This design was run with a modified .lib file in place of the original IHP SG13G2 PDK's. Gate delays, capacitances and power were changed (see the excerpt below), so these are not the results of the original IHP SG13G2. The PDK's .lef, .gds and wire RC files are unchanged.

`src/rtl/axi_lite_master_arbiter.sv`:
```
// Two-requester AXI4-Lite master, one transaction outstanding.
// Define AXI_LITE_ARB_RR_EN for round-robin arbitration (else REQ0 priority).
module axi_lite_master_arbiter #(
  parameter int P_M_AXI_DATA_WIDTH = 32,
  parameter int P_M_AXI_ADDR_WIDTH = 4
) (
  input  logic                            M_AXI_ACLK,
  input  logic                            M_AXI_ARESET,
  input  logic                            REQ0_VALID,
  input  logic                            REQ0_WE,
  input  logic [P_M_AXI_ADDR_WIDTH-1:0]   REQ0_ADDR,
  input  logic [P_M_AXI_DATA_WIDTH-1:0]   REQ0_WDATA,
  input  logic [P_M_AXI_DATA_WIDTH/8-1:0] REQ0_WSTRB,
  output logic                            REQ0_DONE,
  output logic [P_M_AXI_DATA_WIDTH-1:0]   REQ0_RDATA,
  output logic [1:0]                      REQ0_RESP,
  input  logic                            REQ1_VALID,
  input  logic                            REQ1_WE,
  input  logic [P_M_AXI_ADDR_WIDTH-1:0]   REQ1_ADDR,
  input  logic [P_M_AXI_DATA_WIDTH-1:0]   REQ1_WDATA,
  input  logic [P_M_AXI_DATA_WIDTH/8-1:0] REQ1_WSTRB,
  output logic                            REQ1_DONE,
  output logic [P_M_AXI_DATA_WIDTH-1:0]   REQ1_RDATA,
  output logic [1:0]                      REQ1_RESP,
  output logic [P_M_AXI_ADDR_WIDTH-1:0]   M_AXI_AWADDR,
  output logic [2:0]                      M_AXI_AWPROT,
  output logic                            M_AXI_AWVALID,
  input  logic                            M_AXI_AWREADY,
  output logic [P_M_AXI_DATA_WIDTH-1:0]   M_AXI_WDATA,
  output logic [P_M_AXI_DATA_WIDTH/8-1:0] M_AXI_WSTRB,
  output logic                            M_AXI_WVALID,
  input  logic                            M_AXI_WREADY,
  input  logic [1:0]                      M_AXI_BRESP,
  input  logic                            M_AXI_BVALID,
  output logic                            M_AXI_BREADY,
  output logic [P_M_AXI_ADDR_WIDTH-1:0]   M_AXI_ARADDR,
  output logic [2:0]                      M_AXI_ARPROT,
  output logic                            M_AXI_ARVALID,
  input  logic                            M_AXI_ARREADY,
  input  logic [P_M_AXI_DATA_WIDTH-1:0]   M_AXI_RDATA,
  input  logic [1:0]                      M_AXI_RRESP,
  input  logic                            M_AXI_RVALID,
  output logic                            M_AXI_RREADY
);

  localparam int DW = P_M_AXI_DATA_WIDTH;
  localparam int AW = P_M_AXI_ADDR_WIDTH;
  localparam int SW = DW / 8;

  typedef enum logic [2:0] {
    IDLE, WADDR, WRESP, RADDR, RDATA, FIN
  } state_t;

  state_t        state;
  logic          gnt;
  logic [AW-1:0] addr_q;
  logic [DW-1:0] wdata_q;
  logic [SW-1:0] wstrb_q;

  logic          any_req;
  logic          pick;
  logic          sel_we;
  logic [AW-1:0] sel_addr;
  logic [DW-1:0] sel_wdata;
  logic [SW-1:0] sel_wstrb;
  logic          aw_ok;
  logic          w_ok;

  assign any_req = REQ0_VALID | REQ1_VALID;

`ifdef AXI_LITE_ARB_RR_EN
  logic last;

  assign pick = (REQ0_VALID && REQ1_VALID) ? ~last : REQ1_VALID;

  always_ff @(posedge M_AXI_ACLK or posedge M_AXI_ARESET) begin
    if (M_AXI_ARESET)
      last <= 1'b1;
    else if (state == IDLE && any_req)
      last <= pick;
  end
`else
  assign pick = ~REQ0_VALID;
`endif

  always_comb begin
    sel_we    = REQ0_WE;
    sel_addr  = REQ0_ADDR;
    sel_wdata = REQ0_WDATA;
    sel_wstrb = REQ0_WSTRB;
    if (pick) begin
      sel_we    = REQ1_WE;
      sel_addr  = REQ1_ADDR;
      sel_wdata = REQ1_WDATA;
      sel_wstrb = REQ1_WSTRB;
    end
  end

  // A channel is finished once its VALID has dropped or is being accepted now.
  assign aw_ok = ~M_AXI_AWVALID | M_AXI_AWREADY;
  assign w_ok  = ~M_AXI_WVALID  | M_AXI_WREADY;

  assign M_AXI_AWADDR = addr_q;
  assign M_AXI_ARADDR = addr_q;
  assign M_AXI_WDATA  = wdata_q;
  assign M_AXI_WSTRB  = wstrb_q;
  assign M_AXI_AWPROT = 3'b000;
  assign M_AXI_ARPROT = 3'b000;

  always_ff @(posedge M_AXI_ACLK or posedge M_AXI_ARESET) begin
    if (M_AXI_ARESET) begin
      state         <= IDLE;
      gnt           <= 1'b0;
      addr_q        <= '0;
      wdata_q       <= '0;
      wstrb_q       <= '0;
      M_AXI_AWVALID <= 1'b0;
      M_AXI_WVALID  <= 1'b0;
      M_AXI_BREADY  <= 1'b0;
      M_AXI_ARVALID <= 1'b0;
      M_AXI_RREADY  <= 1'b0;
      REQ0_DONE     <= 1'b0;
      REQ1_DONE     <= 1'b0;
      REQ0_RDATA    <= '0;
      REQ1_RDATA    <= '0;
      REQ0_RESP     <= 2'b00;
      REQ1_RESP     <= 2'b00;
    end else begin
      REQ0_DONE <= 1'b0;
      REQ1_DONE <= 1'b0;
      unique case (state)
        IDLE: begin
          if (any_req) begin
            gnt     <= pick;
            addr_q  <= sel_addr;
            wdata_q <= sel_wdata;
            wstrb_q <= sel_wstrb;
            if (sel_we) begin
              state         <= WADDR;
              M_AXI_AWVALID <= 1'b1;
              M_AXI_WVALID  <= 1'b1;
            end else begin
              state         <= RADDR;
              M_AXI_ARVALID <= 1'b1;
            end
          end
        end
        WADDR: begin
          if (M_AXI_AWREADY)
            M_AXI_AWVALID <= 1'b0;
          if (M_AXI_WREADY)
            M_AXI_WVALID <= 1'b0;
          if (aw_ok && w_ok) begin
            state        <= WRESP;
            M_AXI_BREADY <= 1'b1;
          end
        end
        WRESP: begin
          if (M_AXI_BVALID) begin
            state        <= FIN;
            M_AXI_BREADY <= 1'b0;
            if (gnt) begin
              REQ1_RESP <= M_AXI_BRESP;
              REQ1_DONE <= 1'b1;
            end else begin
              REQ0_RESP <= M_AXI_BRESP;
              REQ0_DONE <= 1'b1;
            end
          end
        end
        RADDR: begin
          if (M_AXI_ARREADY) begin
            state         <= RDATA;
            M_AXI_ARVALID <= 1'b0;
            M_AXI_RREADY  <= 1'b1;
          end
        end
        RDATA: begin
          if (M_AXI_RVALID) begin
            state        <= FIN;
            M_AXI_RREADY <= 1'b0;
            if (gnt) begin
              REQ1_RDATA <= M_AXI_RDATA;
              REQ1_RESP  <= M_AXI_RRESP;
              REQ1_DONE  <= 1'b1;
            end else begin
              REQ0_RDATA <= M_AXI_RDATA;
              REQ0_RESP  <= M_AXI_RRESP;
              REQ0_DONE  <= 1'b1;
            end
          end
        end
        FIN:     state <= IDLE;
        default: state <= IDLE;
      endcase
    end
  end

endmodule

```
`config.mk`:
```
export PLATFORM = ihp-sg13g2
export DESIGN_NAME = axi_lite_master_arbiter
export DESIGN_NICKNAME = d
export VERILOG_FILES = /design/src/rtl/axi_lite_master_arbiter.sv
export SDC_FILE = /design/constraint.sdc
export NUM_CORES = 1
export LEC_CHECK = 0
export ABC_CLOCK_PERIOD_IN_PS = 1300
export BUFFER_PORTS_ARGS = -buffer_cell sg13g2_buf_2
export CORE_MARGIN = 30
export CORE_UTILIZATION = 49
export DETAILED_ROUTE_END_ITERATION = 10
export GPL_ROUTABILITY_DRIVEN = 0
export GPL_TIMING_DRIVEN = 0
export LIB_FILES = /design/modified/sg13g2_stdcell_typ_1p20V_25C.lib
export PLACE_DENSITY = 0.92
export SETUP_SLACK_MARGIN = 0.05
export SYNTH_ARGS = -nofsm -noshare
export SYNTH_HDL_FRONTEND = slang
export SYNTH_SLANG_ARGS = --single-unit
```
`constraint.sdc`:
```
create_clock -name M_AXI_ACLK -period 1.3 [get_ports M_AXI_ACLK]
set_input_delay 0.13 -clock M_AXI_ACLK [delete_from_list [all_inputs] [get_ports M_AXI_ACLK]]
set_output_delay 0.13 -clock M_AXI_ACLK [all_outputs]
set_load 0.005 [all_outputs]
```
`ihp-sg13g2_excerpts/config.mk`:
```
# From ihp-sg13g2/config.mk (excerpt)
# A value set with ?= is a default, which the design's own settings replace.
export DONT_USE_CELLS += \
sg13g2_lgcp_1 \
sg13g2_sighold \
sg13g2_slgcp_1 \
sg13g2_dfrbp_2
export CORE_MARGIN ?= 17.5
export PLACE_DENSITY ?= 0.65
export MIN_ROUTING_LAYER    ?= Metal2
export MAX_ROUTING_LAYER    ?= Metal5
```
`ihp-sg13g2_excerpts/tech.lef`:
```
# From ihp-sg13g2/lef/sg13g2_tech.lef (excerpt)
LAYER Metal2
  TYPE ROUTING ;
  DIRECTION VERTICAL ;
  PITCH 0.48 ;
  WIDTH 0.20 ;
END Metal2
LAYER Metal3
  TYPE ROUTING ;
  DIRECTION HORIZONTAL ;
  PITCH 0.42 ;
  WIDTH 0.20 ;
END Metal3
LAYER Metal4
  TYPE ROUTING ;
  DIRECTION VERTICAL ;
  PITCH 0.48 ;
  WIDTH 0.20 ;
END Metal4
LAYER Metal5
  TYPE ROUTING ;
  DIRECTION HORIZONTAL ;
  PITCH 0.42 ;
  WIDTH 0.20 ;
END Metal5
# From ihp-sg13g2/lef/sg13g2_stdcell.lef (excerpt)
SITE CoreSite
  CLASS CORE ;
  SIZE 0.48 BY 3.78 ;
END CoreSite
```
`ihp-sg13g2_excerpts/setRC.tcl`:
```
# From ihp-sg13g2/setRC.tcl (excerpt)
# Resistance in kohm and capacitance in pF, per um of wire. Final timing uses extracted values instead.
set_layer_rc -layer Metal2 -resistance 2.53519E-03 -capacitance 1.69121E-04
set_layer_rc -layer Metal3 -resistance 1.54329E-03 -capacitance 1.82832E-04
set_layer_rc -layer Metal4 -resistance 6.31424E-04 -capacitance 1.66454E-04
set_layer_rc -layer Metal5 -resistance 6.84051E-04 -capacitance 8.57431E-05
set_wire_rc -signal -resistance 2.07259E-03 -capacitance 1.73072E-04
set_wire_rc -clock -resistance 2.48603E-03 -capacitance 1.44812E-04
```
`ihp-sg13g2_excerpts/modified/cells.lib`:
```
/* modified .lib: these are not the original PDK's values */
/* An excerpt, not the whole library; the values are the modified ones that the flow read. It holds,
   for a selection of cell families, the type with the most instances after synthesis of run 1. Some
   cells of the worst setup path after synthesis of run 1 are included. Delay tables are given for
   some arcs of that path, cut to the rows and columns near its slews and loads. Of an arc's
   conditions, only those that set its delay on the path are kept. Further tables are examples, with
   their first few index points only. Everything else is left out. */
/* /design/modified/sg13g2_stdcell_typ_1p20V_25C.lib (modified) */
library (sg13g2_stdcell_typ_1p20V_25C) {
  delay_model : table_lookup;
  capacitive_load_unit (1,pf);
  leakage_power_unit : "1pW";
  time_unit : "1ns";
  voltage_unit : "1V";
  input_threshold_pct_fall : 50;
  input_threshold_pct_rise : 50;
  nom_voltage : 1.2;
  output_threshold_pct_fall : 50;
  output_threshold_pct_rise : 50;
  slew_lower_threshold_pct_fall : 20;
  slew_lower_threshold_pct_rise : 20;
  slew_upper_threshold_pct_fall : 80;
  slew_upper_threshold_pct_rise : 80;
  power_lut_template (POWER_7x7ds1) {
    variable_1 : input_transition_time;
    variable_2 : total_output_net_capacitance;
  }
  lu_table_template (TIMING_DELAY_7x7ds1) {
    variable_1 : input_net_transition;
    variable_2 : total_output_net_capacitance;
  }
  power_lut_template (passive_POWER_7x1ds1) {
    variable_1 : input_transition_time;
  }
  cell (sg13g2_a21oi_1) {
    area : 9.072;
    cell_leakage_power : 188.887;
    pin (Y) {
      direction : "output";
      function : "!((A1*A2)+B1)";
      max_capacitance : 0.3;
      timing () {
        related_pin : "A1";
        timing_sense : negative_unate;
        timing_type : combinational;
        cell_rise (TIMING_DELAY_7x7ds1) {
          index_1 ("0.0186, 0.0966, 0.174");
          index_2 ("0.001, 0.0234");
          values ( \
            "0.041281, 0.157259", \
            "0.0639301, 0.185823", \
            "0.0763282, 0.209838" \
          );
        }
      }
      internal_power () {
        related_pin : "B1";
        rise_power (POWER_7x7ds1) {
          index_1 ("0.0186, 0.0966, 0.174");
          index_2 ("0.001, 0.0234, 0.039");
          values ( \
            "0.00165358, 0.00198351, 0.00195307", \
            "0.00160976, 0.00180001, 0.00183542", \
            "0.00172331, 0.00174356, 0.00178744" \
          );
        }
      }
    }
    pin (A1) {
      direction : "input";
      capacitance : 0.00295364;
      rise_capacitance : 0.0029262;
      fall_capacitance : 0.00298108;
    }
    pin (A2) {
      direction : "input";
      capacitance : 0.0029885;
      rise_capacitance : 0.0030339;
      fall_capacitance : 0.0029431;
    }
    pin (B1) {
      direction : "input";
      capacitance : 0.00282072;
      rise_capacitance : 0.00288982;
      fall_capacitance : 0.00275163;
    }
  }
  cell (sg13g2_and3_1) {
    area : 12.7008;
    cell_leakage_power : 206.793;
    pin (X) {
      direction : "output";
      function : "(A*B*C)";
      max_capacitance : 0.3;
      timing () {
        related_pin : "A";
        timing_sense : positive_unate;
        timing_type : combinational;
        cell_rise (TIMING_DELAY_7x7ds1) {
          index_1 ("0.0186, 0.0966, 0.174");
          index_2 ("0.001, 0.0234, 0.039");
          values ( \
            "0.0755163, 0.139027, 0.175956", \
            "0.102228, 0.166167, 0.203338", \
            "0.121673, 0.186902, 0.224091" \
          );
        }
      }
    }
    pin (A) {
      direction : "input";
      capacitance : 0.00197786;
      rise_capacitance : 0.00197231;
      fall_capacitance : 0.00198341;
    }
    pin (B) {
      direction : "input";
      capacitance : 0.00196124;
      rise_capacitance : 0.00199409;
      fall_capacitance : 0.00192839;
    }
    pin (C) {
      direction : "input";
      capacitance : 0.00196753;
      rise_capacitance : 0.00200976;
      fall_capacitance : 0.00192531;
    }
  }
  cell (sg13g2_buf_1) {
    area : 7.2576;
    cell_leakage_power : 188.642;
    pin (X) {
      direction : "output";
      function : "A";
      max_capacitance : 0.3;
    }
    pin (A) {
      direction : "input";
      capacitance : 0.00255763;
      rise_capacitance : 0.00259078;
      fall_capacitance : 0.00252448;
    }
  }
  cell (sg13g2_buf_4) {
    area : 14.5152;
    pin (X) {
      direction : "output";
      function : "A";
      max_capacitance : 1.2;
      timing () {
        related_pin : "A";
        timing_sense : positive_unate;
        timing_type : combinational;
        cell_fall (TIMING_DELAY_7x7ds1) {
          index_1 ("0.0186, 0.0966");
          index_2 ("0.001, 0.0936");
          values ( \
            "0.051829, 0.105116", \
            "0.0828714, 0.136996" \
          );
        }
      }
    }
    pin (A) {
      direction : "input";
      capacitance : 0.00418343;
      rise_capacitance : 0.0043609;
      fall_capacitance : 0.00400597;
    }
  }
  cell (sg13g2_dfrbpq_1) {
    area : 48.9888;
    cell_leakage_power : 520.726;
    pin (Q) {
      direction : "output";
      function : "IQ";
      max_capacitance : 0.3;
      timing () {
        related_pin : "CLK";
        timing_sense : non_unate;
        timing_type : rising_edge;
        cell_rise (TIMING_DELAY_7x7ds1) {
          index_1 ("0.0186, 0.0966");
          index_2 ("0.001, 0.0234");
          values ( \
            "0.0937872, 0.132934", \
            "0.11633, 0.155821" \
          );
        }
      }
    }
    pin (CLK) {
      direction : "input";
      capacitance : 0.00229883;
      rise_capacitance : 0.00246456;
      fall_capacitance : 0.00210549;
      internal_power () {
        rise_power (passive_POWER_7x1ds1) {
          index_1 ("0.0186, 0.0966, 0.174");
          values ( \
            "0.00718042, 0.00692933, 0.00694648" \
          );
        }
      }
    }
    pin (D) {
      direction : "input";
      capacitance : 0.00117828;
      rise_capacitance : 0.00116991;
      fall_capacitance : 0.00118667;
    }
    pin (RESET_B) {
      direction : "input";
      capacitance : 0.00422193;
      rise_capacitance : 0.00423017;
      fall_capacitance : 0.00421506;
    }
    ff (IQ,IQN) {
      clear : "RESET_B'";
      clocked_on : "CLK";
      next_state : "D";
    }
  }
  cell (sg13g2_inv_1) {
    area : 5.4432;
    cell_leakage_power : 110.256;
    pin (Y) {
      direction : "output";
      function : "!(A)";
      max_capacitance : 0.3;
      timing () {
        related_pin : "A";
        timing_sense : negative_unate;
        timing_type : combinational;
        cell_rise (TIMING_DELAY_7x7ds1) {
          index_1 ("0.0186, 0.0966");
          index_2 ("0.001, 0.0234");
          values ( \
            "0.0121332, 0.0500892", \
            "0.0235017, 0.0751536" \
          );
        }
      }
    }
    pin (A) {
      direction : "input";
      capacitance : 0.0028101;
      rise_capacitance : 0.00286082;
      fall_capacitance : 0.0027594;
    }
  }
  cell (sg13g2_mux2_1) {
    area : 18.144;
    cell_leakage_power : 357.192;
    pin (X) {
      direction : "output";
      function : "(!S*A0)+(S*A1)";
      max_capacitance : 0.3;
      timing () {
        related_pin : "S";
        timing_sense : negative_unate;
        timing_type : combinational;
        when : "(A0 * !A1)";
        cell_rise (TIMING_DELAY_7x7ds1) {
          index_1 ("0.0186, 0.0966");
          index_2 ("0.001, 0.0234");
          values ( \
            "0.0993833, 0.158931", \
            "0.128022, 0.18766" \
          );
        }
      }
      internal_power () {
        related_pin : "S";
        rise_power (POWER_7x7ds1) {
          index_1 ("0.0186, 0.0966, 0.174");
          index_2 ("0.001, 0.0234, 0.039");
          values ( \
            "0.00635374, 0.00662016, 0.00663941", \
            "0.0062898, 0.00654271, 0.00658359", \
            "0.00626796, 0.00647131, 0.00651443" \
          );
        }
      }
    }
    pin (A0) {
      direction : "input";
      capacitance : 0.00275274;
      rise_capacitance : 0.00279478;
      fall_capacitance : 0.0027107;
    }
    pin (A1) {
      direction : "input";
      capacitance : 0.00285576;
      rise_capacitance : 0.00289763;
      fall_capacitance : 0.0028139;
    }
    pin (S) {
      direction : "input";
      capacitance : 0.00499981;
      rise_capacitance : 0.00504562;
      fall_capacitance : 0.00495399;
    }
  }
  cell (sg13g2_nand2_1) {
    area : 7.2576;
    cell_leakage_power : 138.93;
    pin (Y) {
      direction : "output";
      function : "!(A*B)";
      max_capacitance : 0.3;
    }
    pin (A) {
      direction : "input";
      capacitance : 0.00288593;
      rise_capacitance : 0.00292764;
      fall_capacitance : 0.00284422;
    }
    pin (B) {
      direction : "input";
      capacitance : 0.00297812;
      rise_capacitance : 0.00309603;
      fall_capacitance : 0.0028602;
    }
  }
  cell (sg13g2_nand2b_2) {
    area : 14.5152;
    pin (Y) {
      direction : "output";
      function : "!(!A_N*B)";
      max_capacitance : 0.6;
      timing () {
        related_pin : "B";
        timing_sense : negative_unate;
        timing_type : combinational;
        cell_fall (TIMING_DELAY_7x7ds1) {
          index_1 ("0.0186, 0.0966, 0.174");
          index_2 ("0.001, 0.0468");
          values ( \
            "0.0272215, 0.127805", \
            "0.0480629, 0.168672", \
            "0.059641, 0.204192" \
          );
        }
      }
    }
    pin (A_N) {
      direction : "input";
      capacitance : 0.00219968;
      rise_capacitance : 0.00223209;
      fall_capacitance : 0.00216728;
    }
    pin (B) {
      direction : "input";
      capacitance : 0.00561566;
      rise_capacitance : 0.00570838;
      fall_capacitance : 0.00552294;
    }
  }
  cell (sg13g2_nand3_1) {
    area : 9.072;
    pin (Y) {
      direction : "output";
      function : "!(A*B*C)";
      max_capacitance : 0.3;
      timing () {
        related_pin : "C";
        timing_sense : negative_unate;
        timing_type : combinational;
        cell_fall (TIMING_DELAY_7x7ds1) {
          index_1 ("0.0186, 0.0966, 0.174");
          index_2 ("0.001, 0.0234");
          values ( \
            "0.0565796, 0.190588", \
            "0.082064, 0.221525", \
            "0.0988901, 0.247681" \
          );
        }
      }
    }
    pin (A) {
      direction : "input";
      capacitance : 0.00287977;
      rise_capacitance : 0.00291574;
      fall_capacitance : 0.0028438;
    }
    pin (B) {
      direction : "input";
      capacitance : 0.00300949;
      rise_capacitance : 0.00311491;
      fall_capacitance : 0.00290407;
    }
    pin (C) {
      direction : "input";
      capacitance : 0.00297917;
      rise_capacitance : 0.00310025;
      fall_capacitance : 0.00285809;
    }
  }
  cell (sg13g2_nor2_2) {
    area : 10.8864;
    pin (Y) {
      direction : "output";
      function : "!(A+B)";
      max_capacitance : 0.3;
      timing () {
        related_pin : "B";
        timing_sense : negative_unate;
        timing_type : combinational;
        cell_rise (TIMING_DELAY_7x7ds1) {
          index_1 ("0.0186, 0.0966");
          index_2 ("0.001, 0.0234, 0.039");
          values ( \
            "0.0173941, 0.0556176, 0.081186", \
            "0.0288875, 0.0746155, 0.100758" \
          );
        }
      }
    }
    pin (A) {
      direction : "input";
      capacitance : 0.00562922;
      rise_capacitance : 0.00558487;
      fall_capacitance : 0.00567357;
    }
    pin (B) {
      direction : "input";
      capacitance : 0.00543619;
      rise_capacitance : 0.00557859;
      fall_capacitance : 0.00529378;
    }
  }
  cell (sg13g2_nor2b_1) {
    area : 9.072;
    cell_leakage_power : 152.402;
    pin (Y) {
      direction : "output";
      function : "!(A+!B_N)";
      max_capacitance : 0.3;
    }
    pin (A) {
      direction : "input";
      capacitance : 0.00283578;
      rise_capacitance : 0.00290746;
      fall_capacitance : 0.00276409;
    }
    pin (B_N) {
      direction : "input";
      capacitance : 0.00219795;
      rise_capacitance : 0.00222725;
      fall_capacitance : 0.00216867;
    }
  }
  cell (sg13g2_o21ai_1) {
    area : 9.072;
    cell_leakage_power : 281.141;
    pin (Y) {
      direction : "output";
      function : "!((A1+A2)*B1)";
      max_capacitance : 0.3;
      timing () {
        related_pin : "A1";
        timing_sense : negative_unate;
        timing_type : combinational;
        cell_rise (TIMING_DELAY_7x7ds1) {
          index_1 ("0.0186, 0.0966, 0.174");
          index_2 ("0.001, 0.0234");
          values ( \
            "0.0401049, 0.134176", \
            "0.057209, 0.153619", \
            "0.0683304, 0.170259" \
          );
        }
      }
    }
    pin (A1) {
      direction : "input";
      capacitance : 0.0032704;
      rise_capacitance : 0.00336025;
      fall_capacitance : 0.00318055;
    }
    pin (A2) {
      direction : "input";
      capacitance : 0.00324038;
      rise_capacitance : 0.00342171;
      fall_capacitance : 0.00305905;
    }
    pin (B1) {
      direction : "input";
      capacitance : 0.00311334;
      rise_capacitance : 0.00320063;
      fall_capacitance : 0.00302605;
    }
  }
  cell (sg13g2_or2_1) {
    area : 9.072;
    cell_leakage_power : 233.237;
    pin (X) {
      direction : "output";
      function : "(A+B)";
      max_capacitance : 0.3;
      timing () {
        related_pin : "A";
        timing_sense : positive_unate;
        timing_type : combinational;
        cell_rise (TIMING_DELAY_7x7ds1) {
          index_1 ("0.0186, 0.0966, 0.174");
          index_2 ("0.001, 0.0234");
          values ( \
            "0.035511, 0.0770748", \
            "0.0589242, 0.100818", \
            "0.0740231, 0.116464" \
          );
        }
      }
    }
    pin (A) {
      direction : "input";
      capacitance : 0.00180219;
      rise_capacitance : 0.00179529;
      fall_capacitance : 0.00180908;
    }
    pin (B) {
      direction : "input";
      capacitance : 0.0016769;
      rise_capacitance : 0.00171474;
      fall_capacitance : 0.00163905;
    }
  }
  cell (sg13g2_tielo) {
    area : 7.2576;
    cell_leakage_power : 113.961;
    pin (L_LO) {
      direction : "output";
      function : "0";
    }
  }
}
```
The following results are with the modified .lib, not the original.
=== Cells and area after synthesis of run 1, for the excerpt's cell types ===
{| class="wikitable"
|+ Cells by type
! library cell !! number !! total area (um^2)
|-
| dfrbpq_1 || 119 || 5829.7
|-
| mux2_1 || 71 || 1288.2
|-
| a21oi_1 || 53 || 480.8
|-
| o21ai_1 || 46 || 417.3
|-
| nor2b_1 || 44 || 399.2
|-
| nand2_1 || 40 || 290.3
|-
| buf_1 || 20 || 145.2
|-
| buf_4 || 10 || 145.2
|-
| inv_1 || 7 || 38.1
|-
| nand3_1 || 2 || 18.1
|-
| or2_1 || 2 || 18.1
|-
| nand2b_2 || 1 || 14.5
|-
| and3_1 || 1 || 12.7
|-
| nor2_2 || 1 || 10.9
|-
| tielo || 1 || 7.3
|-
| other types (15) || 36 || 428.2
|-
| all cells || 454 || 9543.7
|}

=== Cell delays on the worst setup path before layout of run 1 ===
OpenSTA, ideal clock, no wires.

* Path kind: reg-to-reg
* Launch clock arrival: 0.0000 ns

{| class="wikitable"
|+ Arcs
! library cell !! arc !! edges !! slew at the input (ns) !! fanout !! load (pF) !! cell delay (ns) !! output arrival (ns)
|-
| dfrbpq_1 || CLK -> Q || rise -> rise || 0.0000 || 1 || 0.0098 || 0.1038 || 0.1038
|-
| buf_8 || A -> X || rise -> rise || 0.0306 || 9 || 0.0266 || 0.0596 || 0.1634
|-
| nand2b_2 || B -> Y || rise -> fall || 0.0226 || 3 || 0.0109 || 0.0503 || 0.2137
|-
| nor2_2 || B -> Y || fall -> rise || 0.0476 || 3 || 0.0132 || 0.0440 || 0.2577
|-
| nand3_1 || C -> Y || rise -> fall || 0.0425 || 1 || 0.0040 || 0.0826 || 0.3403
|-
| buf_4 || A -> X || fall -> fall || 0.0608 || 5 || 0.0385 || 0.0904 || 0.4306
|-
| buf_8 || A -> X || fall -> fall || 0.0371 || 10 || 0.0495 || 0.0739 || 0.5045
|-
| mux2_1 || S -> X || fall -> rise || 0.0286 || 1 || 0.0012 || 0.1035 || 0.6080
|}

* Arrival: 0.6080 ns
* Required time: 1.2303 ns
* Path slack: 0.6222 ns

The following results are with the modified .lib, not the original.
==> flow_summary.json, run 1 <==
{
  "cp-end-kind": "flop",
  "multiInputGateArea_um2": 3220,
  "reg2reg_slack_ns": 0.15,
  "rsz0062_at_grt": "false",
  "ff_latch_area_um2": 5830,
  "die_y_um": 200,
  "gr-total-overflow": 0,
  "vias": 5553,
  "yosysSeqAreaShare_pct": 61.1,
  "ant_nets": 0,
  "hold_path.class": "input port to flop",
  "die_area_um2": 39800,
  "grt_start_max_net_pins": 17,
  "avgViaCountPerCell": 6.07,
  "maxCapViolCount": 0,
  "synth_comb_area_leader": "multiplexers",
  "synthMuxAreaShare_pct": 13.5,
  "clk_latency_ns": 0.30,
  "routed_wl_mm": 35.7,
  "ys_ff_latch": 119,
  "pre_cts_ws_ns": 0.179,
  "detailed_place_hpwl_mm": 24.0,
  "num_antenna_cells": 0,
  "power.leakage_uw": 0.697,
  "hold_viol_final": 0,
  "synth.top_cell.area_share_pct": 61.1,
  "io_pins": 252,
  "r2r.worst_path.cells": 8,
  "final_area_um2": 15400,
  "arrival_ns": 1.38,
  "area_growth_pct": 61.8,
  "synth-simple-area-share_pct": 10.2,
  "cts-root-buf": "buf_8",
  "drt_iter0_drc": 367,
  "critPathLaunchType": "flop",
  "yosys.cell_types.count": 30,
  "slew_viol_final": 0,
  "cp_max_fo": 8,
  "synth_warnings": 1,
  "nNetsFinal": 1035,
  "grt_pass1_vias": 5743,
  "synthTopCellsByArea": "dfrbpq_1 (61%), mux2_1 (13%), a21oi_1 (5.0%)",
  "drive_above_1_share_pct": 34.9,
  "start_util_pct": 50.4,
  "finalWorstSetupSlack_ns": 0.147,
  "clock_path_buffers": 3,
  "min_period_ns": 1.15,
  "setup_viol": 0,
  "path_clk_slew_ns": 0.02,
  "fin_crit_sh_pct": 88.7,
  "crit_path_end": "REQ0_RDATA[5]$_DFFE_PP0P_",
  "critPathKind": "flop to flop",
  "power_density_nw_per_um2": 888,
  "syn_inst": 454,
  "cts_tree": "built",
  "wl_per_cell_um": 39.0,
  "cp.required_ns": 1.53,
  "cts_resized": 0,
  "status": "finished, violations left",
  "fmax_mhz": 867,
  "cts_inserted_buffers": 49,
  "portBuffers": 244,
  "syn_avg_cell_area_um2": 21.0,
  "r2r-start": "state[2]$_DFFE_PP0P_",
  "grt_pass1_wl_mm": 50.3,
  "fillers": 578,
  "fin_skew_ns": 0.00365,
  "irDropWorstVdd_uv": 22500,
  "drc": 0,
  "startpoint": "state[2]$_DFFE_PP0P_",
  "syn_area_um2": 9540,
  "tightest_slew_ns": 0.225,
  "antenna_found_initial": 0,
  "fp.coreArea_um2": 18900,
  "taps": 0,
  "first_pass_iters": 4,
  "synth_xor_area_share_pct": 0,
  "dpl_cell_area_um2": 12100,
  "htree_num_levels": 5,
  "violations": "max-fanout violations",
  "die_w_um": 200,
  "rows": 36,
  "rr_endpoint": "REQ0_RDATA[5]$_DFFE_PP0P_",
  "synth-compound-area-share_pct": 10.1,
  "track_usage_pct": 11.7,
  "synth_top_cell_by_area": "dfrbpq_1",
  "numClockSinks": 119,
  "drv_fanout": 1,
  "maxSlewHeadroom_pct": 91.0
}
==> logic make-up (layout without fill, tap and decap cells) <==
| logic type | after synthesis | after routing |
|---|---|---|
| buf+inv | 48 | 504 |
| simple gates | 111 | 111 |
| flops | 119 | 119 |
| other cells | 1 | 6 |
| compound gates | 104 | 104 |
| mux | 71 | 71 |
==> power by group <==
group / switching [µW] / internal [µW] / total [µW]
combinational: 2000 / 1720 / 3720
sequential: 673 / 4700 / 5370
clock: 1500 / 3120 / 4620
==> flip-flops by register name (all words and copies together), names as in the netlist, 2 cells and up <==
signal / flops
state: 3
REQ0_RESP: 2
REQ1_RDATA: 32
M_AXI_ARADDR: 4
M_AXI_WSTRB: 4
REQ1_RESP: 2
M_AXI_WDATA: 32
REQ0_RDATA: 32
==> placed cells by master, fill, tap and decap left out, types with 2 or more instances in the layout <==
cell           Yosys  final
nand3b_1           5      5
buf_16             0     16
a21o_1             3      3
nor2_1             5      5
mux2_1            71     71
buf_1             20     77
nand3_1            2      2
inv_1              7      7
nand2_1           40     40
or2_1              2      2
nand2b_1           3      3
dlygate4sd3_1      0    106
a21oi_1           53     53
tielo              1      6
o21ai_1           46     46
dfrbpq_1         119    119
buf_8              4     37
buf_4             10     10
nor2b_1           44     44
buf_2              7    251
==> cell type report <==
cell class | count | area share [%]
inverter | 7 | 0.247
buffer | 41 | 2.90
multi-input combinational | 286 | 20.9
timing repair buffer | 398 | 27.8
clock buffer | 58 | 10.2
sequential | 119 | 37.8
tie | 6 | 0.282
==> what timing repair did <==
item                                   CTS  global route
setup buffers                            0             0
endpoints found under the hold margin  103             1
hold buffers                           105             1
==> through the flow <==
stage | utilization [%] | std cells | power [µW] | setup TNS (ns) | hold slack, ns
4_1_cts | 81.4 | 914 | 13500 | 0 | 0.0000666
3_3_place_gp | 62.3 | 703 | 8320 | -30.49 | 0.168
5_1_grt | 81.5 | 915 | 14400 | 0 | 0.00379
3_5_place_dp | 64.1 | 751 | 8650 | 0 | 0.174
2_1_floorplan | - | 459 | 6550 | 0 | 0.165
6_report | 81.5 | 915 | 13700 | 0 | 0.00534
==> per-layer routing <==
metal	routed length, µm	GRT usage (%)	vias up
Metal1	-	-	2566
Metal2	18000	28.9	2736
Metal3	16200	18.7	249
Metal4	1430	0.323	2
Metal5	1	0	-
==> worst min-delay path by stage <==
| stage | start | end | slack, ns | depth (start not counted) |
|---|---|---|---|---|
| after floorplan | M_AXI_ARVALID$_DFFE_PP0P_ | M_AXI_ARVALID$_DFFE_PP0P_ | 0.17 | 2 |
| after global placement | M_AXI_ARVALID$_DFFE_PP0P_ | M_AXI_ARVALID$_DFFE_PP0P_ | 0.17 | 2 |
| after detailed placement | M_AXI_ARVALID$_DFFE_PP0P_ | M_AXI_ARVALID$_DFFE_PP0P_ | 0.17 | 2 |
| after CTS | REQ1_WDATA[0] | M_AXI_WDATA[0]$_DFFE_PP0P_ | 0.00007 | 4 |
| after global routing | REQ1_WDATA[2] | M_AXI_WDATA[2]$_DFFE_PP0P_ | 0.004 | 4 |
| final | REQ1_WDATA[2] | M_AXI_WDATA[2]$_DFFE_PP0P_ | 0.005 | 4 |
==> synthesized netlist by cell type <==
library cell and count:
dfrbpq_1 119, mux2_1 71, a21oi_1 53, o21ai_1 46, nor2b_1 44, nand2_1 40, buf_1 20, buf_4 10
buf_2 7, inv_1 7, nand3b_1 5, nor2_1 5, buf_8 4, a21o_1 3, nand2b_1 3, nand3_1 2
or2_1 2, a21oi_2 1, a22oi_1 1, and2_1 1, and3_1 1, nand2_2 1, nand2b_2 1, nor2_2 1
nor2b_2 1, nor3_1 1, nor4_1 1, or3_1 1, or4_1 1, tielo 1
==> worst max-delay path, cell delays in order, from the launching register on <==
cell	delay, ns
dfrbpq_1	0.11
buf_8	0.06
buf_1	0.12
nand2b_2	0.10
nor4_1	0.07
buf_2	0.12
buf_4	0.10
buf_1	0.20
mux2_1	0.19
Power figures use the tool's default switching activity.
==> run 2: changes to the inputs <==
--- a/config.mk
+++ b/config.mk
@@ -12,6 +12,7 @@
 export DETAILED_ROUTE_END_ITERATION = 10
 export GPL_ROUTABILITY_DRIVEN = 0
 export GPL_TIMING_DRIVEN = 0
+export HOLD_SLACK_MARGIN = 0.1
 export LIB_FILES = /design/modified/sg13g2_stdcell_typ_1p20V_25C.lib
 export PLACE_DENSITY = 0.92
 export SETUP_SLACK_MARGIN = 0.05
The following results are with the modified .lib, not the original.
==> flow_summary.json, run 2 (synthesis gave the netlist of run 1 again) <==
{
  "status": "finished, violations left",
  "violations": "max-fanout violations",
  "routed_wl_mm": 37.5,
  "cp_max_fo": 8,
  "power_frac_comb_pct": 27.9,
  "grt_pass1_vias": 5934,
  "detailed_place_hpwl_mm": 24.0,
  "numClockSinks": 119,
  "setup_viol": 0,
  "fmax_mhz": 847,
  "dp_cells": 751,
  "rows": 36,
  "finalWorstSetupSlack_ns": 0.119,
  "ant_nets": 0,
  "p_sw_uw": 4330,
  "grt_start_max_net_pins": 17,
  "track_usage_pct": 12.3,
  "cts_inserted_buffers": 49,
  "r2r.worst_path.cells": 9,
  "die_y_um": 200,
  "first_pass_iters": 4,
  "taps": 0,
  "slew_viol_final": 0,
  "switching_share_pct": 31.0,
  "die_area_um2": 39800,
  "power_density_nw_per_um2": 881,
  "holdPathEnd": "M_AXI_WDATA[25]$_DFFE_PP0P_",
  "ff_latch_area_um2": 5830,
  "power_frac_seq_pct": 38.7,
  "min-delay-start": "M_AXI_WDATA[25]$_DFFE_PP0P_",
  "power.leakage_uw": 0.669,
  "hold_path.class": "flop to flop",
  "pre_cts_ws_ns": 0.179,
  "wl_per_cell_um": 40.0,
  "fillers": 540,
  "htree_num_levels": 5,
  "vias": 5876,
  "drv_fanout": 1,
  "final_common_cell": "buf_2",
  "fp.coreArea_um2": 18900,
  "reg2reg_slack_ns": 0.12,
  "setup-tns-final_ns": 0,
  "maxCapViolCount": 0,
  "num_antenna_cells": 0,
  "final_cell_mix": "buf_2 (254), dlygate4sd3_1 (130), dfrbpq_1 (119)",
  "min_period_ns": 1.18,
  "nNetsFinal": 1059,
  "io_pins": 252,
  "cp-end-kind": "flop",
  "clk_latency_ns": 0.30,
  "layout.cells.non_filler": 939,
  "path_clk_slew_ns": 0.02,
  "grt_pass1_wl_mm": 53.0,
  "drive_above_1_share_pct": 34.4,
  "maxSlewHeadroom_pct": 91.1,
  "avgViaCountPerCell": 6.26,
  "p_int_uw": 9630,
  "cts_tree": "built",
  "die_w_um": 200,
  "area_growth_pct": 66.0,
  "portBuffers": 244,
  "critPathLaunchType": "flop",
  "power_frac_clock_pct": 33.4,
  "rr_endpoint": "M_AXI_AWVALID$_DFFE_PP0P_",
  "antenna_found_initial": 0,
  "hold_viol_final": 0,
  "drc": 0,
  "fin_crit_sh_pct": 90.8,
  "tightest_slew_ns": 0.223,
  "clock_path_buffers": 3,
  "gr-total-overflow": 0,
  "multiInputGateArea_um2": 3230,
  "r2r-start": "state[2]$_DFFE_PP0P_",
  "min_delay_path_depth": 2,
  "critPathKind": "flop to flop",
  "rsz0062_at_grt": "false",
  "cp.required_ns": 1.53,
  "arrival_ns": 1.41,
  "start_util_pct": 50.4,
  "cts-root-buf": "buf_8",
  "drt_iter0_drc": 576,
  "fin_skew_ns": 0.00462,
  "hold_slack_ns": 0.175,
  "irDropWorstVdd_uv": 12000
}
run 2: final cells by class:
type	count	area share (%)
Buffer	41	2.83
Inverter	7	0.240
Tie cell	6	0.275
Sequential cell	119	36.8
Clock buffer	58	9.90
Timing Repair Buffer	422	29.6
Multi-Input combinational cell	286	20.4
run 2: critical path, cell delays in order, from the launching register on:
cell and delay, ns:
dfrbpq_1 0.11, buf_8 0.06, buf_1 0.11, nor3_2 0.09, nand2b_1 0.08, buf_4 0.08
buf_1 0.14, nor2_1 0.08, a21o_1 0.07, dlygate4sd3_1 0.30
run 2: power groups by stage:
stage               clock network [µW]  registers (µW)  logic (µW)
finish                            4670            5400        3890
CTS                               4610            5320        3710
detailed placement                   0            5290        3350
global route                      4850            5490        4230
global placement                     0            5220        3100
floorplan                            0            5190        1360
run 2: worst max path at each step:
| stage | from | end | slack [ns] | cells past startpoint |
|---|---|---|---|---|
| 2_1_floorplan | M_AXI_ARESET | M_AXI_ARADDR[0]$_DFFE_PP0P_ | 0.10 | 1 |
| 3_5_place_dp | state[2]$_DFFE_PP0P_ | REQ0_RDATA[10]$_DFFE_PP0P_ | 0.18 | 8 |
| 3_3_place_gp | M_AXI_ARESET | M_AXI_WDATA[26]$_DFFE_PP0P_ | -0.28 | 2 |
| 5_1_grt | state[2]$_DFFE_PP0P_ | M_AXI_WVALID$_DFFE_PP0P_ | 0.07 | 9 |
| 4_1_cts | state[2]$_DFFE_PP0P_ | M_AXI_WVALID$_DFFE_PP0P_ | 0.11 | 9 |
| 6_report | state[2]$_DFFE_PP0P_ | M_AXI_AWVALID$_DFFE_PP0P_ | 0.12 | 9 |
run 2: what timing repair did:
item / in CTS / in global routing
setup buffers: 0 / 0
endpoints found under the setup margin: 0 / 12
gates resized for setup: 0 / 4
hold endpoints to repair: 118 / 0
hold buffers: 130 / 0
run 2: stage by stage:
| stage | total power (µW) | instance area (µm²) | util [%] |
|---|---|---|---|
| after floorplan | 6550 | 9580 | - |
| after global placement | 8320 | 11800 | 62.3 |
| after detailed placement | 8650 | 12100 | 64.1 |
| after CTS | 13600 | 15800 | 83.6 |
| after global routing | 14600 | 15800 | 83.7 |
| final | 14000 | 15800 | 83.7 |
run 2: layer usage:
metal / vias up / global-route usage, % / wire (µm)
Metal1: 2608 / - / -
Metal2: 2940 / 30.3 / 18400
Metal3: 328 / 19.2 / 16900
Metal4: 0 / 1.00 / 2240
Metal5: - / 0 / 0
==> run 3: changes to the inputs <==
--- a/config.mk
+++ b/config.mk
@@ -15,6 +15,7 @@
 export HOLD_SLACK_MARGIN = 0.1
 export LIB_FILES = /design/modified/sg13g2_stdcell_typ_1p20V_25C.lib
 export PLACE_DENSITY = 0.92
+export RECOVER_POWER = 100
 export SETUP_SLACK_MARGIN = 0.05
 export SYNTH_ARGS = -nofsm -noshare
 export SYNTH_HDL_FRONTEND = slang
The following results are with the modified .lib, not the original.
==> flow_summary.json, run 3 (synthesis gave the netlist of run 1 again) <==
{
  "drt_iter0_drc": 534,
  "die_area_um2": 39800,
  "maxSlewHeadroom_pct": 91.1,
  "gr-total-overflow": 0,
  "grt_start_max_net_pins": 17,
  "taps": 0,
  "io_pins": 252,
  "vias": 5785,
  "drv_fanout": 1,
  "dr_wl_metal3_mm": 16.8,
  "fin_skew_ns": 0.00617,
  "setup-tns-final_ns": 0,
  "fmax_mhz": 826,
  "metal4_length_mm": 2.03,
  "slowest_stage": "mux2_1",
  "pre_cts_ws_ns": 0.179,
  "drc": 0,
  "grt_pass1_vias": 5934,
  "nNetsFinal": 1059,
  "switching_share_pct": 31.5,
  "area_growth_pct": 63.3,
  "critPathLaunchType": "flop",
  "tightest_slew_ns": 0.222,
  "hold_path.class": "flop to flop",
  "power.leakage_uw": 0.663,
  "finalWorstSetupSlack_ns": 0.0894,
  "maxCapViolCount": 0,
  "drt-metal2-wl_mm": 18.5,
  "irDropWorstVdd_uv": 23900,
  "start_util_pct": 50.4,
  "first_pass_iters": 4,
  "cpLargestDelayFamily": "buffers and inverters",
  "cts_inserted_buffers": 49,
  "crit_path_frequent_cell": "buf_2",
  "rsz0062_at_grt": "false",
  "clk_latency_ns": 0.31,
  "reg2reg_slack_ns": 0.09,
  "violations": "max-fanout violations",
  "cts-root-buf": "buf_8",
  "crit_chain": "buf_8 -> buf_1 -> nand2b_1 -> nor4_1 -> buf_2 -> buf_4 -> buf_2 -> mux2_1",
  "wl_per_cell_um": 39.8,
  "clock_path_buffers": 3,
  "cp.required_ns": 1.53,
  "die_y_um": 200,
  "power_frac_comb_pct": 26.4,
  "final_area_um2": 15600,
  "path_clk_slew_ns": 0.02,
  "crit_path_max_incr_delay_ns": 0.19,
  "grt_pass1_wl_mm": 53.0,
  "num_antenna_cells": 0,
  "cp.buffers_inverters": 5,
  "dpl_cell_area_um2": 12100,
  "track_usage_pct": 12.3,
  "numClockSinks": 119,
  "fp.coreArea_um2": 18900,
  "fillers": 624,
  "power_frac_seq_pct": 39.4,
  "final_cell_mix": "buf_1 (201), buf_2 (131), dlygate4sd3_1 (130)",
  "portBuffers": 244,
  "routed_wl_mm": 37.4,
  "cp_max_fo": 8,
  "final_common_cell": "buf_1",
  "min_period_ns": 1.21,
  "ant_nets": 0,
  "hold_viol_final": 0,
  "setup_viol": 0,
  "slew_viol_final": 0,
  "die_w_um": 200,
  "p_int_uw": 9330,
  "drive_above_1_share_pct": 20.6,
  "cts_tree": "built",
  "arrival_ns": 1.44,
  "htree_num_levels": 5,
  "critPathKind": "flop to flop",
  "status": "finished, violations left",
  "rows": 36,
  "power_frac_clock_pct": 34.2,
  "avgViaCountPerCell": 6.16,
  "fin_crit_sh_pct": 93.1,
  "p_sw_uw": 4280,
  "cp-end-kind": "flop",
  "cts_setup_buffers": 0,
  "power_density_nw_per_um2": 874,
  "antenna_found_initial": 0,
  "detailed_place_hpwl_mm": 24.0
}
[run 3: worst register-to-register path: stages (launching register included)]
cell and delay (ns):
dfrbpq_1 0.11, buf_8 0.05, buf_1 0.13, nand2b_1 0.15, nor4_1 0.11, buf_2 0.15
buf_4 0.11, buf_2 0.13, mux2_1 0.20
[run 3: what timing repair did]
item                       in CTS  in global routing
resized for setup               0                  4
hold endpoints to repair      118                  0
hold buffers                  130                  0
setup endpoints to repair       0                 12
[run 3: area by class of cell]
cell class | instances | area [µm²] | share of cell area, %
sequential | 119 | 5830 | 37.4
clock buffer | 58 | 1570 | 10.1
tie | 6 | 43.5 | 0.279
multi-input combinational | 286 | 3210 | 20.6
buffer | 41 | 414 | 2.66
inverter | 7 | 38.1 | 0.245
timing repair buffer | 422 | 4470 | 28.7
[run 3: stage by stage]
step	hold slack (ns)	utilization, %	std cells	power (µW)
floorplan	0.165	-	459	6550
detailed placement	0.174	64.1	751	8650
CTS	0.159	83.6	939	13600
global placement	0.168	62.3	703	8320
finish	0.175	82.3	939	13600
global route	0.181	82.3	939	14200
[run 3: power groups by stage]
stage                     clock, µW  sequential [µW]  combinational (µW)
after floorplan                   0             5190                1360
after detailed placement          0             5290                3350
after global placement            0             5220                3100
final                          4660             5360                3590
after global routing           4850             5460                3920
after CTS                      4610             5320                3710
[run 3: worst paths after layout]
check / start / to / depth (start not counted)
hold / removal: M_AXI_WDATA[25]$_DFFE_PP0P_ / M_AXI_WDATA[25]$_DFFE_PP0P_ / 2
setup / recovery: state[2]$_DFFE_PP0P_ / REQ0_RDATA[11]$_DFFE_PP0P_ / 8
min in group asynchronous: M_AXI_ARESET / REQ1_RDATA[24]$_DFFE_PP0P_ / 4
hold reg to reg: M_AXI_WDATA[25]$_DFFE_PP0P_ / M_AXI_WDATA[25]$_DFFE_PP0P_ / 2
max in group asynchronous: M_AXI_ARESET / M_AXI_ARADDR[3]$_DFFE_PP0P_ / 7
setup reg to reg: state[2]$_DFFE_PP0P_ / REQ0_RDATA[11]$_DFFE_PP0P_ / 8
[run 3: layer usage]
layer	share of wire, %	up-vias	GRT usage, %
Metal3	45	295	19.2
Metal2	49	2871	30.3
Metal4	5.4	12	1.00
Metal1	-	2607	-
Metal5	0.14	-	0
